File: config.mk
export PLATFORM = asap7
export DESIGN_NAME = main_bus_arbiter
export DESIGN_NICKNAME = d
export VERILOG_FILES = /design/src/rtl/main_bus_arbiter.sv
export SDC_FILE = /design/constraint.sdc
export NUM_CORES = 1
export LEC_CHECK = 0
export BUFFER_PORTS_ARGS = -buffer_cell BUFx2_ASAP7_75t_R
export CORE_MARGIN = 0.5
export CORE_UTILIZATION = 40
export CORNER = BC
export CTS_CLUSTER_DIAMETER = 10
export CTS_CLUSTER_SIZE = 16
export DETAILED_ROUTE_END_ITERATION = 7
export PLACE_DENSITY = 0.82
export SYNTH_ARGS = -nofsm -noshare
export SYNTH_HDL_FRONTEND = slang
export SYNTH_SLANG_ARGS = --single-unit
File: constraint.sdc
# times in ps, capacitances in fF
create_clock -name clk -period 170 [get_ports clk]
set_input_delay 34 -clock clk [delete_from_list [all_inputs] [get_ports clk]]
set_output_delay 34 -clock clk [all_outputs]
set_load 2 [all_outputs]
File: src/rtl/main_bus_arbiter.sv
`default_nettype none
// ============================================================================
// Module      : main_bus_arbiter
// Description : Two-requester round-robin arbiter for a shared multiplexed
//               address/data bus. Each grant runs one burst:
//               ADDR (1 cycle) -> DATA (DATAPAYLOADSIZE cycles) -> TURN
//               (1 cycle), then back to IDLE for at least one cycle.
// Ports       : clk, resetH          - clock, async active-high reset
//               req, req_rw          - per-requester request / direction
//               req_addr0/1, wdata0/1- per-requester address and write data
//               gnt, done            - one-hot grant, end-of-burst pulse
//               wr_ready             - write beat consumed this cycle
//               rdata, rd_valid      - registered read beat to requester
//               AddrValid, rw        - bus address strobe / direction
//               AddrData_out/_oe/_in - bus drive value, enable, sampled value
// Revision    : 1.0 - initial release
// ============================================================================
module main_bus_arbiter #(
    parameter int DATAWIDTH       = 16,
    parameter int DATAPAYLOADSIZE = 4
) (
    input  logic                 clk,
    input  logic                 resetH,
    input  logic [1:0]           req,
    input  logic [1:0]           req_rw,
    input  logic [DATAWIDTH-1:0] req_addr0,
    input  logic [DATAWIDTH-1:0] req_addr1,
    input  logic [DATAWIDTH-1:0] wdata0,
    input  logic [DATAWIDTH-1:0] wdata1,
    output logic [1:0]           gnt,
    output logic                 wr_ready,
    output logic [DATAWIDTH-1:0] rdata,
    output logic                 rd_valid,
    output logic [1:0]           done,
    output logic                 AddrValid,
    output logic                 rw,
    output logic [DATAWIDTH-1:0] AddrData_out,
    output logic                 AddrData_oe,
    input  logic [DATAWIDTH-1:0] AddrData_in
);

    localparam logic [3:0] BEATS = 4'(DATAPAYLOADSIZE);

    typedef enum logic [1:0] {
        IDLE = 2'd0,
        ADDR = 2'd1,
        DATA = 2'd2,
        TURN = 2'd3
    } state_t;

    state_t               state;
    logic                 last_gnt;    // index of the requester granted last
    logic [3:0]           beat_cnt;
    logic [DATAWIDTH-1:0] addr_drive;  // address held for the ADDR cycle, else 0
    logic                 winner;
    logic [DATAWIDTH-1:0] wdata_sel;

    // Contention goes to the requester that was not served last; a lone
    // requester always wins.
    always_comb begin
        winner = 1'b0;
        if (req == 2'b11) begin
            winner = ~last_gnt;
        end else begin
            winner = req[1];
        end
    end

    assign wdata_sel = gnt[1] ? wdata1 : wdata0;

    // Write beats pass straight through so the requester's current word is on
    // the bus in the same cycle wr_ready tells it the word was taken.
    assign AddrData_out = ((state == DATA) && !rw) ? wdata_sel : addr_drive;

    always_ff @(posedge clk or posedge resetH) begin
        if (resetH) begin
            state       <= IDLE;
            last_gnt    <= 1'b1;
            beat_cnt    <= 4'd0;
            addr_drive  <= '0;
            gnt         <= 2'b00;
            wr_ready    <= 1'b0;
            rdata       <= '0;
            rd_valid    <= 1'b0;
            done        <= 2'b00;
            AddrValid   <= 1'b0;
            rw          <= 1'b0;
            AddrData_oe <= 1'b0;
        end else begin
            // Single-cycle strobes default low.
            done      <= 2'b00;
            rd_valid  <= 1'b0;
            AddrValid <= 1'b0;

            case (state)
                IDLE: begin
                    if (req != 2'b00) begin
                        state       <= ADDR;
                        gnt         <= winner ? 2'b10 : 2'b01;
                        last_gnt    <= winner;
                        rw          <= req_rw[winner];
                        addr_drive  <= winner ? req_addr1 : req_addr0;
                        AddrValid   <= 1'b1;
                        AddrData_oe <= 1'b1;
                    end
                end

                ADDR: begin
                    state       <= DATA;
                    beat_cnt    <= BEATS;
                    addr_drive  <= '0;
                    AddrData_oe <= ~rw;   // release the bus for reads
                    wr_ready    <= ~rw;
                end

                DATA: begin
                    if (rw) begin
                        rdata    <= AddrData_in;
                        rd_valid <= 1'b1;
                    end
                    if (beat_cnt != 4'd0) begin
                        beat_cnt <= beat_cnt - 4'd1;
                    end
                    if (beat_cnt <= 4'd1) begin
                        state       <= TURN;
                        done        <= gnt;
                        AddrData_oe <= 1'b0;
                        wr_ready    <= 1'b0;
                    end
                end

                TURN: begin
                    state <= IDLE;
                    gnt   <= 2'b00;
                    rw    <= 1'b0;
                end

                default: begin
                    state <= IDLE;
                end
            endcase
        end
    end

endmodule
`default_nettype wire

File: asap7_excerpts/config.mk
# Some lines of asap7/config.mk
# The design's config.mk overrides what is set with ?=.
export DONT_USE_CELLS          = *x1p*_ASAP7* *xp*_ASAP7*
export DONT_USE_CELLS          += SDF* ICG*
export IO_PLACER_H             ?= M4
export IO_PLACER_V             ?= M5
export PLACE_DENSITY ?= 0.60
export MIN_ROUTING_LAYER       ?= M2
export MIN_CLK_ROUTING_LAYER   ?= M4
export MAX_ROUTING_LAYER       ?= M7
File: asap7_excerpts/tech.lef
# Some lines of asap7/lef/asap7_tech_1x_201209.lef
LAYER M1
  TYPE ROUTING ;
  DIRECTION VERTICAL ;
  PITCH 0.036 ;
  WIDTH 0.018 ;
END M1
LAYER M2
  TYPE ROUTING ;
  DIRECTION HORIZONTAL ;
  WIDTH 0.018 ;
  PITCH 0.045 0.036 ;
END M2
LAYER M3
  TYPE ROUTING ;
  DIRECTION VERTICAL ;
  PITCH 0.036 ;
  WIDTH 0.018 ;
END M3
LAYER M4
  TYPE ROUTING ;
  DIRECTION HORIZONTAL ;
  PITCH 0.048 ;
  WIDTH 0.024 ;
END M4
LAYER M5
  TYPE ROUTING ;
  DIRECTION VERTICAL ;
  PITCH 0.048 ;
  WIDTH 0.024 ;
END M5
LAYER M6
  TYPE ROUTING ;
  DIRECTION HORIZONTAL ;
  PITCH 0.064 ;
  WIDTH 0.032 ;
END M6
LAYER M7
  TYPE ROUTING ;
  DIRECTION VERTICAL ;
  PITCH 0.064 ;
  WIDTH 0.032 ;
  TYPE ROUTING ;
  DIRECTION VERTICAL ;
END M7
# Some lines of asap7/lef/asap7sc7p5t_28_R_1x_220121a.lef
SITE asap7sc7p5t
  CLASS CORE ;
  SIZE 0.054 BY 0.270 ;
END asap7sc7p5t
File: asap7_excerpts/setRC.tcl
# Some lines of asap7/setRC.tcl
# kohm/um and fF/um, for estimates until the routed wires are extracted.
set_layer_rc -layer M2 -resistance 4.62311E-02 -capacitance 1.84542E-01
set_layer_rc -layer M3 -resistance 3.63251E-02 -capacitance 1.53955E-01
set_layer_rc -layer M4 -resistance 2.03083E-02 -capacitance 1.89434E-01
set_layer_rc -layer M5 -resistance 1.93005E-02 -capacitance 1.71593E-01
set_layer_rc -layer M6 -resistance 1.18619E-02 -capacitance 1.76146E-01
set_layer_rc -layer M7 -resistance 1.25311E-02 -capacitance 1.47030E-01
set_wire_rc -signal -resistance 3.23151E-02 -capacitance 1.73323E-01
set_wire_rc -clock -resistance 5.13971E-02 -capacitance 1.44549E-01
File: asap7_excerpts/cells.lib
/* An excerpt, not the whole library; the values are those that the flow read. Cells: for some kinds
   of gate, the type with the most total area after synthesis (run 1). It also covers part of the
   worst setup path after layout (run 1). Delay tables are given for some arcs of that path. All
   files have the units and conditions of the first. Other cells, attributes and tables are omitted.
   */
/* asap7/lib/NLDM/asap7sc7p5t_AO_RVT_FF_nldm_211120.lib.gz */
library (asap7sc7p5t_AO_RVT_FF_nldm_211120) {
  delay_model : table_lookup;
  capacitive_load_unit (1,ff);
  leakage_power_unit : "1pW";
  time_unit : "1ps";
  voltage_unit : "1V";
  nom_temperature : 0;
  nom_voltage : 0.77;
  operating_conditions (PVT_0P77V_0C) {
    process : 1;
    temperature : 0;
    voltage : 0.77;
  }
  lu_table_template (delay_template_7x7_x1) {
    variable_1 : input_net_transition;
    variable_2 : total_output_net_capacitance;
  }
  cell (AO222x2_ASAP7_75t_R) {
    area : 0.17496;
    leakage_power () {
      value : 140.366;
    }
    pin (Y) {
      direction : output;
      function : "(A1 * A2) + (B1 * B2) + (C1 * C2)";
    }
    pin (A1) {
      direction : input;
      capacitance : 0.612009;
      rise_capacitance : 0.604263;
      fall_capacitance : 0.612009;
    }
    pin (A2) {
      direction : input;
      capacitance : 0.577875;
      rise_capacitance : 0.577875;
      fall_capacitance : 0.577731;
    }
    pin (B1) {
      direction : input;
      capacitance : 0.608173;
      rise_capacitance : 0.601094;
      fall_capacitance : 0.608173;
    }
    pin (B2) {
      direction : input;
      capacitance : 0.561761;
      rise_capacitance : 0.561761;
      fall_capacitance : 0.56087;
    }
    pin (C1) {
      direction : input;
      capacitance : 0.652363;
      rise_capacitance : 0.652363;
      fall_capacitance : 0.652259;
    }
    pin (C2) {
      direction : input;
      capacitance : 0.609353;
      rise_capacitance : 0.609353;
      fall_capacitance : 0.602179;
    }
  }
  cell (AOI21x1_ASAP7_75t_R) {
    area : 0.11664;
    pin (Y) {
      direction : output;
      function : "(!A1 * !B) + (!A2 * !B)";
      timing () {
        related_pin : "A2";
        timing_sense : negative_unate;
        timing_type : combinational;
        cell_rise (delay_template_7x7_x1) {
          index_1 ("5, 10, 20, 40, 80, 160, 320");
          index_2 ("0.36, 0.72, 1.44, 2.88, 5.76, 11.52, 23.04");
          values ( \
            "6.61904, 7.57595, 9.43794, 13.1391, 20.4504, 35.0378, 64.2007", \
            "7.76555, 8.77546, 10.6628, 14.3608, 21.6687, 36.3202, 65.4578", \
            "9.39493, 10.5845, 12.7651, 16.7629, 24.143, 38.7732, 67.8957", \
            "11.7534, 13.1869, 15.8286, 20.4805, 28.7235, 43.594, 72.5818", \
            "15.2158, 17.0023, 20.3459, 26.1667, 36.0269, 52.7429, 82.5106", \
            "20.6427, 22.9044, 27.1395, 34.3163, 46.5634, 66.3428, 100.886", \
            "29.273, 32.1719, 37.6842, 47.0505, 62.379, 87.3435, 128.041" \
          );
        }
      }
    }
    pin (A1) {
      direction : input;
      capacitance : 1.23979;
      rise_capacitance : 1.22328;
      fall_capacitance : 1.23979;
    }
    pin (A2) {
      direction : input;
      capacitance : 1.08977;
      rise_capacitance : 1.08884;
      fall_capacitance : 1.08977;
    }
    pin (B) {
      direction : input;
      capacitance : 1.24162;
      rise_capacitance : 1.24162;
      fall_capacitance : 1.23913;
    }
  }
}
/* asap7/lib/NLDM/asap7sc7p5t_INVBUF_RVT_FF_nldm_220122.lib.gz */
library (asap7sc7p5t_INVBUF_RVT_FF_nldm_211120) {
  lu_table_template (delay_template_7x7_x1) {
    variable_1 : input_net_transition;
    variable_2 : total_output_net_capacitance;
  }
  cell (BUFx3_ASAP7_75t_R) {
    area : 0.08748;
    pin (Y) {
      direction : output;
      function : "A";
      timing () {
        related_pin : "A";
        timing_sense : positive_unate;
        timing_type : combinational;
        cell_fall (delay_template_7x7_x1) {
          index_1 ("5, 10, 20, 40, 80, 160, 320");
          index_2 ("1.44, 2.88, 5.76, 11.52, 23.04, 46.08, 92.16");
          values ( \
            "12.1753, 13.7857, 16.5021, 21.2998, 30.376, 48.2728, 83.9723", \
            "13.7892, 15.4008, 18.1104, 22.91, 31.9999, 49.9048, 85.5989", \
            "16.8735, 18.4813, 21.196, 26.0084, 35.091, 52.977, 88.6855", \
            "21.4569, 23.1935, 26.0286, 30.9357, 40.0614, 57.9568, 93.6266", \
            "27.9178, 29.7985, 32.795, 37.8172, 47.0131, 64.9496, 100.498", \
            "36.7644, 38.8452, 42.1467, 47.4446, 56.6964, 74.5096, 110.114", \
            "49.6091, 51.953, 55.6697, 61.3955, 71.0156, 88.8578, 124.479" \
          );
        }
      }
    }
    pin (A) {
      direction : input;
      capacitance : 0.693513;
      rise_capacitance : 0.693366;
      fall_capacitance : 0.693513;
    }
  }
  cell (INVx1_ASAP7_75t_R) {
    area : 0.04374;
    leakage_power () {
      value : 32.6162;
    }
    pin (Y) {
      direction : output;
      function : "!A";
    }
    pin (A) {
      direction : input;
      capacitance : 0.683716;
      rise_capacitance : 0.683678;
      fall_capacitance : 0.683716;
    }
  }
}
/* asap7/lib/NLDM/asap7sc7p5t_SEQ_RVT_FF_nldm_220123.lib */
library (asap7sc7p5t_SEQ_RVT_FF_nldm_220123) {
  lu_table_template (delay_template_7x7) {
    variable_1 : input_net_transition;
    variable_2 : total_output_net_capacitance;
  }
  cell (DFFASRHQNx1_ASAP7_75t_R) {
    area : 0.37908;
    leakage_power () {
      value : 190.671;
    }
    pin (QN) {
      direction : output;
      function : "IQN";
      timing () {
        related_pin : "CLK";
        timing_sense : non_unate;
        timing_type : rising_edge;
        cell_fall (delay_template_7x7) {
          index_1 ("5, 10, 20, 40, 80, 160, 320");
          index_2 ("0.72, 1.44, 2.88, 5.76, 11.52, 23.04, 46.08");
          values ( \
            "36.5224, 40.4407, 46.7566, 56.3899, 71.9257, 99.6584, 153.253", \
            "38.0546, 41.9779, 48.2945, 57.9249, 73.4601, 101.169, 154.744", \
            "40.8568, 44.7739, 51.0991, 60.73, 76.2625, 103.966, 157.508", \
            "45.0069, 48.9207, 55.2367, 64.8754, 80.4174, 108.155, 161.747", \
            "50.5199, 54.4289, 60.7485, 70.3828, 85.9414, 113.695, 167.257", \
            "57.7569, 61.6462, 67.9493, 77.5765, 93.1119, 120.851, 174.49", \
            "66.8251, 70.6945, 76.9778, 86.5942, 102.135, 129.85, 183.41" \
          );
        }
      }
    }
    pin (CLK) {
      direction : input;
      capacitance : 0.503152;
      rise_capacitance : 0.503152;
      fall_capacitance : 0.502958;
    }
    pin (D) {
      direction : input;
      capacitance : 0.623429;
      rise_capacitance : 0.623429;
      fall_capacitance : 0.620511;
    }
    pin (RESETN) {
      direction : input;
      capacitance : 0.802909;
      rise_capacitance : 0.802909;
      fall_capacitance : 0.800303;
    }
    pin (SETN) {
      direction : input;
      capacitance : 1.16446;
      rise_capacitance : 1.16211;
      fall_capacitance : 1.16446;
    }
    ff (IQN,IQNN) {
      clear : "!SETN";
      clocked_on : "CLK";
      next_state : "!D";
      preset : "!RESETN";
    }
  }
}
======== After elaboration in Yosys (flattened, before gate mapping) ========
Index checks and enable logic that the tools add are counted.
operators by class
  magnitude comparators ................... 2
  bitwise gates (word level) .............. 2
  $add $sub $neg .......................... 1
  eq/ne operators ......................... 7
  shift operators ......................... 0
  reduce and logical (&&, ||, !) cells .... 17
  muxes and demuxes ....................... 28
  multipliers ............................. 0
  divide/modulo/power cells ............... 0
operator list
  kind                                                        number
  2-to-1 mux 16 bit                                           4
  case mux 16 bit (2 select lines)                            1
  AND reduction 2 bit                                         7
  2-to-1 mux 2 bit                                            6
  2-to-1 mux 1 bit                                            10
  case mux 2 bit (4 select lines)                             1
  case mux 4 bit (2 select lines)                             1
  nonzero test 2 bit                                          4
  equality test 2 bit, second input constant                  3
  <= comparator 4 x 1 -> 1 bit, second input constant         1
  2-to-1 mux 4 bit                                            1
  != test 2 x 1 -> 1 bit, second input constant               2
  case mux 1 bit (2 select lines)                             2
  case mux 2 bit (2 select lines)                             1
  nonzero test 4 bit                                          1
  subtractor 4 x 1 -> 4 bit, second input constant            1
  case mux 1 bit (3 select lines)                             1
  AND reduction 3 bit                                         1
  nonzero test 3 bit                                          1
  equality test 2 x 1 -> 1 bit, second input constant         1
  logical NOT 2 bit                                           1
  less-than comparator 1 x 2 -> 1 bit, second input constant  1
  != test 2 bit, second input constant                        1
  inverter 1 bit                                              2
  other kinds (2)                                             2
word-level totals
  input bits .............................. 86
  bits in latches ......................... 0
  register bits after elaboration ......... 48
  bits in writable memories ............... 0
  memories ................................ 0
  bits in read-only memories .............. 0

======== Depth between registers and ports, before layout ========
Gate-level depths: netlist (run 1).
  depth after elaboration ................. 6
  depth in mapped cells ................... 5

======== Worst setup path after synthesis (run 1) ========
No wires, ideal clock.
  path type ............................... register -> output
  start ................................... register state[1]
  end ..................................... output port AddrData_out[10]
  cell stages (with the launch flop) ...... 6
  arrival time ............................ 150.1 ps
  path slack .............................. -14.1 ps
  path buffers ............................ 1
  cells stage by stage .................... DFFASRHQNx1 -> INVx2 -> AND3x1 -> BUFx3 -> OA211x2 -> AOI21x1
on the way
  word-level cells in the longest chain between the ends .. 3
RTL lines
  item                    RTL line  source
  from (decl)             51        state_t state;
  from (signal assigned)  77        state <= IDLE;
  from (signal assigned)  98        state <= ADDR;
  from (signal assigned)  109       state <= DATA;
  equality test 2 bit     73        assign AddrData_out = ((state == DATA) && !rw) ? wdata_sel : addr_drive;
  logical AND 1 bit       73
  2-to-1 mux 16 bit       73
  to (decl)               37        output logic [DATAWIDTH-1:0] AddrData_out,
No other way between the ends.

======== Final worst setup path (run 1) ========
  start ................................... register state[1]
  end ..................................... output port AddrData_out[11]
Same word-level chain as after synthesis.

======== The excerpt's cells in the synthesized netlist (run 1) ========
cells by type
  cell type         number  area (um2)
  DFFASRHQNx1       48      18.196
  AO222x2           17      2.974
  INVx1             63      2.756
  AOI21x1           18      2.100
  BUFx3             7       0.612
  other types (23)  119     11.474
  total             272     38.112

======== Worst setup path after layout (run 1), arc by arc ========
Loads are pin plus wire capacitance. Wire resistance can move a delay away from a plain table lookup.
launch
  path type ............................... register -> output
  clock arrival at the launching flip-flop .. 41.5 ps
arc by arc
  cell type    arc        edges         wire delay to the input (ps)  input slew (ps)  load capacitance (fF)  cell delay (ps)  output arrival (ps)
  DFFASRHQNx1  CLK to QN  rise to fall  0.0                           32.6             3.11                   54.4             95.9
  BUFx3        A to Y     fall to fall  0.2                           28.5             3.05                   20.6             116.6
  OR3x1        A to Y     fall to fall  0.1                           9.2              1.46                   21.6             138.3
  BUFx6f       A to Y     fall to fall  0.1                           12.4             20.28                  19.5             157.9
  AOI21x1      A2 to Y    fall to rise  4.3                           26.8             1.05                   12.5             174.8
  BUFx3        A to Y     rise to rise  0.1                           14.5             2.12                   15.1             189.9
end of the path
  arrival time ............................ 190.1 ps
  required time ........................... 136.0 ps
  path slack .............................. -54.1 ps

==> results of run 1 <==
==> routing by layer <==
layer  vias up  GRT usage
M5           2     0.0491
M1        1247          -
M3         221      0.191
M7           -          0
M4         110     0.0237
M6           0          0
M2        1694      0.194
==> registers in the layout, indices dropped and copies added, names as in the netlist <==
name	cells
wr_ready	1
AddrData_oe	1
rw	1
AddrValid	1
state	2
done	2
last_gnt	1
rdata	16
beat_cnt	4
rd_valid	1
addr_drive	16
gnt	2
==> final timing paths <==
| check | slack, ps | endpoint | cells past startpoint | startpoint |
|---|---|---|---|---|
| min | 6 | addr_drive[14] | 2 | req_addr0[14] |
| max in group asynchronous | 103 | rdata[15] | 3 | resetH |
| max | -54 | AddrData_out[11] | 5 | state[1] |
| min in group asynchronous | 9 | state[0] | 2 | resetH |
| max reg2reg | -9 | addr_drive[3] | 5 | state[0] |
| min reg2reg | 41 | wr_ready | 1 | wr_ready |
==> power groups by stage <==
| stage | clock, mW | sequential, mW | combinational (mW) |
|---|---|---|---|
| after CTS | 0.231 | 0.801 | 1.60 |
| after floorplan | 0 | 0.807 | 1.09 |
| after detailed placement | 0 | 0.815 | 1.52 |
| after global routing | 0.239 | 0.817 | 1.73 |
| after global placement | 0 | 0.812 | 1.50 |
| final | 0.227 | 0.807 | 1.66 |
==> worst max-delay path, stage by stage, from the launching register on <==
cell	delay, ps
DFFASRHQNx1	54
BUFx3	21
OR3x1	22
BUFx6f	20
AOI21x1	13
BUFx3	15
==> layout by cell type (no fill, tap or decap) <==
cell type	instances
INVx4	1
BUFx2	114
OR3x1	5
TIEHIx1	48
AOI211x1	1
NOR2x2	1
AND5x2	1
XOR2x2	1
OR2x6	1
BUFx6f	9
AND2x4	2
OR2x2	16
OAI22x1	1
AND3x4	1
AND5x1	1
OA21x2	19
AO222x2	17
NAND2x1	20
AO21x2	1
NOR2x1	5
BUFx3	33
OR3x2	1
AO21x1	4
NAND2x2	1
AND3x2	2
DFFASRHQNx1	48
OAI21x1	2
INVx2	4
INVx3	2
AND3x1	4
BUFx12	1
OA211x2	18
AOI21x1	18
INVx1	63
NAND3x1	1
==> metrics by stage <==
step / std cells / utilization
finish: 539 / 0.581
global route: 539 / 0.581
CTS: 534 / 0.571
detailed placement: 523 / 0.554
global placement: 523 / 0.554
floorplan: 319 / -
==> area by class of cell <==
cell class,instances,area [sq um],share of cell area
multi-input cells,144,16.5,0.301
clock inverters,2,0.160,0.00292
tie cells,48,2.10,0.0383
flip-flops and latches,48,18.2,0.332
inverters,68,3.06,0.0558
clock buffers,6,0.598,0.0109
well taps,72,2.10,0.0383
repair buffers,151,12.1,0.221
==> cell usage after synthesis, drive strengths merged <==
| cell | n | share of area |
|---|---|---|
| AND2 | 1 | 0.0023 |
| AND3 | 6 | 0.014 |
| AND5 | 2 | 0.0061 |
| AO21 | 5 | 0.012 |
| AO222 | 17 | 0.078 |
| AOI21 | 18 | 0.055 |
| AOI211 | 1 | 0.0046 |
| BUF | 13 | 0.029 |
| DFFASRHQN | 48 | 0.48 |
| INV | 68 | 0.080 |
| NAND2 | 21 | 0.048 |
| NAND3 | 1 | 0.0042 |
| NOR2 | 6 | 0.014 |
| OA21 | 19 | 0.051 |
| OA211 | 18 | 0.055 |
| OAI21 | 2 | 0.0061 |
| OAI22 | 1 | 0.0038 |
| OR2 | 17 | 0.039 |
| OR3 | 6 | 0.014 |
| TIEHI | 1 | 0.0011 |
| XOR2 | 1 | 0.0042 |
==> logic make-up (layout without fill, tap and decap cells) <==
group	Yosys count	in the layout
AO/OA/AOI/OAI	81	81
flip-flops	48	48
buffers and inverters	81	227
other	1	48
XOR/XNOR	1	1
AND/OR/NAND/NOR	60	62
==> repair_timing <==
| action | 4_1_cts | 5_1_grt |
|---|---|---|
| resized for setup | 22 | 7 |
| cloned | 1 | 1 |
| hold endpoints to repair | 0 | 0 |
| hold buffers | 0 | 0 |
| pin swaps | 1 | 2 |
| setup endpoints to repair | 28 | 35 |
| setup buffers | 2 | 4 |
==> impl_metrics.yaml, run 1 <==
run_status:
  status: "complete, but fails checks"
  violations: "negative setup slack"
timing:
  skew_ps: 4.49
  fin_ws_ps: -54.1
  setup_viol: 43
  period_share: 1.32
  slew-limit-headroom: 0.690
  hold_violations: 0
  rsz0062_at_grt: "true"
  worst_slew_pin_slew_ps: 99.1
  final.setup.tns_ps: -957
  whs_ps: 5.86
  drv_slew: 0
  layout_min_cycle_time_ps: 224
  max_freq_mhz: 4460
yosys:
  synth-xor-area-share: 0.00421
  avgSynthCellArea_sq_um: 0.140
  syn_area_sq_um: 38.1
  synthCells: 272
  synth_comb_area_leader: "compound AO/OA/AOI/OAI gates"
  synth-simple-area-share: 0.142
  synthAdderAreaFrac: 0
  yosys_warnings: 1
  synth_compound_area_frac: 0.265
  synth_cell_types: 28
  yosysSeqAreaShare: 0.477
  synth_seq_cells: 48
route:
  routed_wl_um: 883
  vias: 3274
  viasPerCell: 6.07
  first_pass_iters: 3
  drc: 0
  initialDrtViolationCount: 76
  wl_m3_um: 432
  final_antenna_net_count: 0
  wl_m2_um: 285
  wl_m4_um: 78
  post_drt_wl_per_cell_um: 1.64
min_path:
  hold_class: "in2reg"
clock_tree:
  clkSinkCount: 48
  cts_buffers: 5
  cts_root_buf: "BUFx2"
  clkTransAtPathRegs_ps: 33
  max-clock-path-buffers: 2
  cts_tree: "built"
  htreeDepth: 2
  clock_latency_ps: 42
pwr:
  ir_worst_vdd_mv: 12.5
  seqPwrFrac: 0.299
  power_switching_mw: 1.04
  power_leakage_nw: 27.9
  p_comb_frac: 0.616
  p_clk_frac: 0.084
  fin_total_pwr_mw: 2.70
  powerDensity_nw_per_um2: 49200
  p_int_mw: 1.65
  swShare: 0.388
floorplanning:
  io-pin-count: 127
  rows: 36
  die_height_um: 10.8
  dieArea_sq_um: 116
  start_util: 0.403
  die_w_um: 10.8
  coreArea_sq_um: 94.5
layout:
  fin_nets: 552
  n_antenna_cell: 0
  drive_above_1_share: 0.527
  area_growth_syn_to_layout_pct: 43.9
  fin_area_sq_um: 54.9
  nFillCells: 491
setup_path:
  worstPathRequired_ps: 136
  crit_type: "reg2out"
  critPathArrivalTime_ps: 190
  cp-end-kind: "output port"
  cp_max_fo: 16
  cp-start-kind: "flop"
grt:
  track_usage: 0.0931
  first_global_vias: 3216
  grt_max_degree: 19
  grt_pass1_wl_um: 1350
  grt-ovfl-total: 0
placed_design:
  io_buffers: 126
  pre_cts_slack_ps: -5.34
  dpl_cell_area_sq_um: 52.4
  place_hpwl_um: 690
  place.gp.congestion: 0.537
flow_run:
  maxCapViolCount: 0
Power figures use the tool's default switching activity.
==> run 2: changes to the inputs <==
--- a/config.mk
+++ b/config.mk
@@ -13,6 +13,8 @@
 export CTS_CLUSTER_SIZE = 16
 export DETAILED_ROUTE_END_ITERATION = 7
 export PLACE_DENSITY = 0.82
+export RECOVER_POWER = 25
+export SKIP_LAST_GASP = 1
 export SYNTH_ARGS = -nofsm -noshare
 export SYNTH_HDL_FRONTEND = slang
 export SYNTH_SLANG_ARGS = --single-unit
==> run 2 against run 1 <==
Effect of this change:
- the flow still finishes with violations (negative setup slack)
- sequential power is 0.9% lower
- count of clock-buffer cells in the layout stayed put
- worst setup slack worse by 2.7 ps
- register-to-register slack better by 6 ps
- critical path type unchanged
- critical endpoint unchanged
- largest power group unchanged
==> impl_metrics.yaml, run 2 (synthesized netlist as in run 1, its figures left out) <==
run_status:
  status: "complete, but fails checks"
  violations: "negative setup slack"
timing:
  hold_violations: 0
  drv_slew: 0
  setup_viol: 26
  fin_ws_ps: -56.8
  layout_min_cycle_time_ps: 227
  rsz0062_at_grt: "true"
  worst_slew_pin_slew_ps: 89.0
  slew-limit-headroom: 0.722
  skew_ps: 4.37
  period_share: 1.33
  max_freq_mhz: 4410
  whs_ps: 5.80
setup_path:
  worstPathRequired_ps: 136
  crit_path_cell_trace: "BUFx3, OR3x1, BUFx6f, AOI21x1, BUFx2"
  crit_buf_inv: 3
  cp-end-kind: "output port"
  max_stage_delay_ps: 54
  cp-start-kind: "flop"
  worst_path_max_delay_cell: "DFFASRHQNx1"
  path_delay_family: "buffers and inverters"
  crit_type: "reg2out"
  cp_max_fo: 16
  critPathArrivalTime_ps: 193
min_path:
  hold_class: "in2reg"
grt:
  track_usage: 0.0931
  grt_max_degree: 19
  first_global_vias: 3208
  grt-ovfl-total: 0
  grt_pass1_wl_um: 1350
floorplanning:
  die_w_um: 10.8
  die_height_um: 10.8
  io-pin-count: 127
  coreArea_sq_um: 94.5
  start_util: 0.403
  dieArea_sq_um: 116
  rows: 36
clock_tree:
  cts_buffers: 5
  max-clock-path-buffers: 2
  htreeDepth: 2
  cts_root_buf: "BUFx2"
  clock_latency_ps: 42
  clkSinkCount: 48
  clkTransAtPathRegs_ps: 33
  cts_tree: "built"
pwr:
  swShare: 0.391
  power_switching_mw: 1.02
  seqPwrFrac: 0.307
  p_comb_frac: 0.606
  power_leakage_nw: 26.9
  powerDensity_nw_per_um2: 48400
  p_clk_frac: 0.087
  fin_total_pwr_mw: 2.61
  p_int_mw: 1.59
  ir_worst_vdd_mv: 14.3
flow_run:
  maxCapViolCount: 0
placed_design:
  io_buffers: 126
  pre_cts_slack_ps: -5.34
  dp.cells: 523
  place_hpwl_um: 690
  dpl_cell_area_sq_um: 52.4
  place.gp.congestion: 0.537
layout:
  fin_nets: 550
  final_common_cell: "BUFx2"
  drive_above_1_share: 0.520
  reg_top3: "addr_drive x16, rdata x16, beat_cnt x4"
  n_antenna_cell: 0
  final_cell_mix: "BUFx2 (133), INVx1 (63), DFFASRHQNx1 (48), TIEHIx1 (48), NAND2x1 (20)"
  layoutNonFillerInstCount: 537
  area_growth_syn_to_layout_pct: 41.5
  fin_area_sq_um: 53.9
route:
  initialDrtViolationCount: 65
  viasPerCell: 6.08
  first_pass_iters: 4
  final_antenna_net_count: 0
  post_drt_wl_per_cell_um: 1.61
  routed_wl_um: 864
  vias: 3267
  drc: 0
## run 2: changes by cell type in the layout (fill, tap and decap cells not counted), sizes merged
cell and change:
AND3 -1, BUF -1
## run 2: layout make-up
| cell class | instances | area, sq um |
|---|---|---|
| fillers | 496 | 40.6 |
| repair buffers | 150 | 11.5 |
| clock buffers | 6 | 0.598 |
| flip-flops and latches | 48 | 18.2 |
| inverters | 68 | 3.06 |
| clock inverters | 2 | 0.160 |
| well taps | 72 | 2.10 |
| tie cells | 48 | 2.10 |
| multi-input cells | 143 | 16.2 |
## run 2: power groups by stage
stage               Clock [mW]  Sequential (mW)  Combinational, mW
floorplan                    0            0.807               1.09
global placement             0            0.812               1.50
detailed placement           0            0.815               1.52
CTS                      0.231            0.801               1.55
global route             0.239            0.811               1.65
finish                   0.228            0.800               1.58
## run 2: final timing paths
path / startpoint / endpoint / slack [ps] / cells past startpoint
min: req_addr0[14] / addr_drive[14] / 6 / 2
max in group asynchronous: resetH / rdata[15] / 93 / 3
min reg2reg: wr_ready / wr_ready / 41 / 1
max reg2reg: state[0] / addr_drive[3] / -3 / 5
max: state[1] / AddrData_out[11] / -57 / 5
min in group asynchronous: resetH / state[0] / 6 / 2
## run 2: what timing repair did
action | CTS | global route
resized for setup | 3 | 4
hold buffers | 0 | 0
pin swaps | 0 | 2
setup buffers | 2 | 3
cloned | 1 | 0
setup endpoints to repair | 28 | 35
## run 2: routing by layer
metal,wire [um],part of all wire,global-route usage
M7,0,0,0
M6,0,0,0
M5,87,0.10,0.0487
M4,73,0.084,0.0237
M3,423,0.49,0.191
M2,280,0.32,0.195
## run 2: through the flow
stage                      util  TNS, ps
final                     0.571     -914
after global routing      0.571    -1028
after CTS                 0.567     -896
after detailed placement  0.554    -67.3
after global placement    0.554    -33.4
after floorplan               -     -102
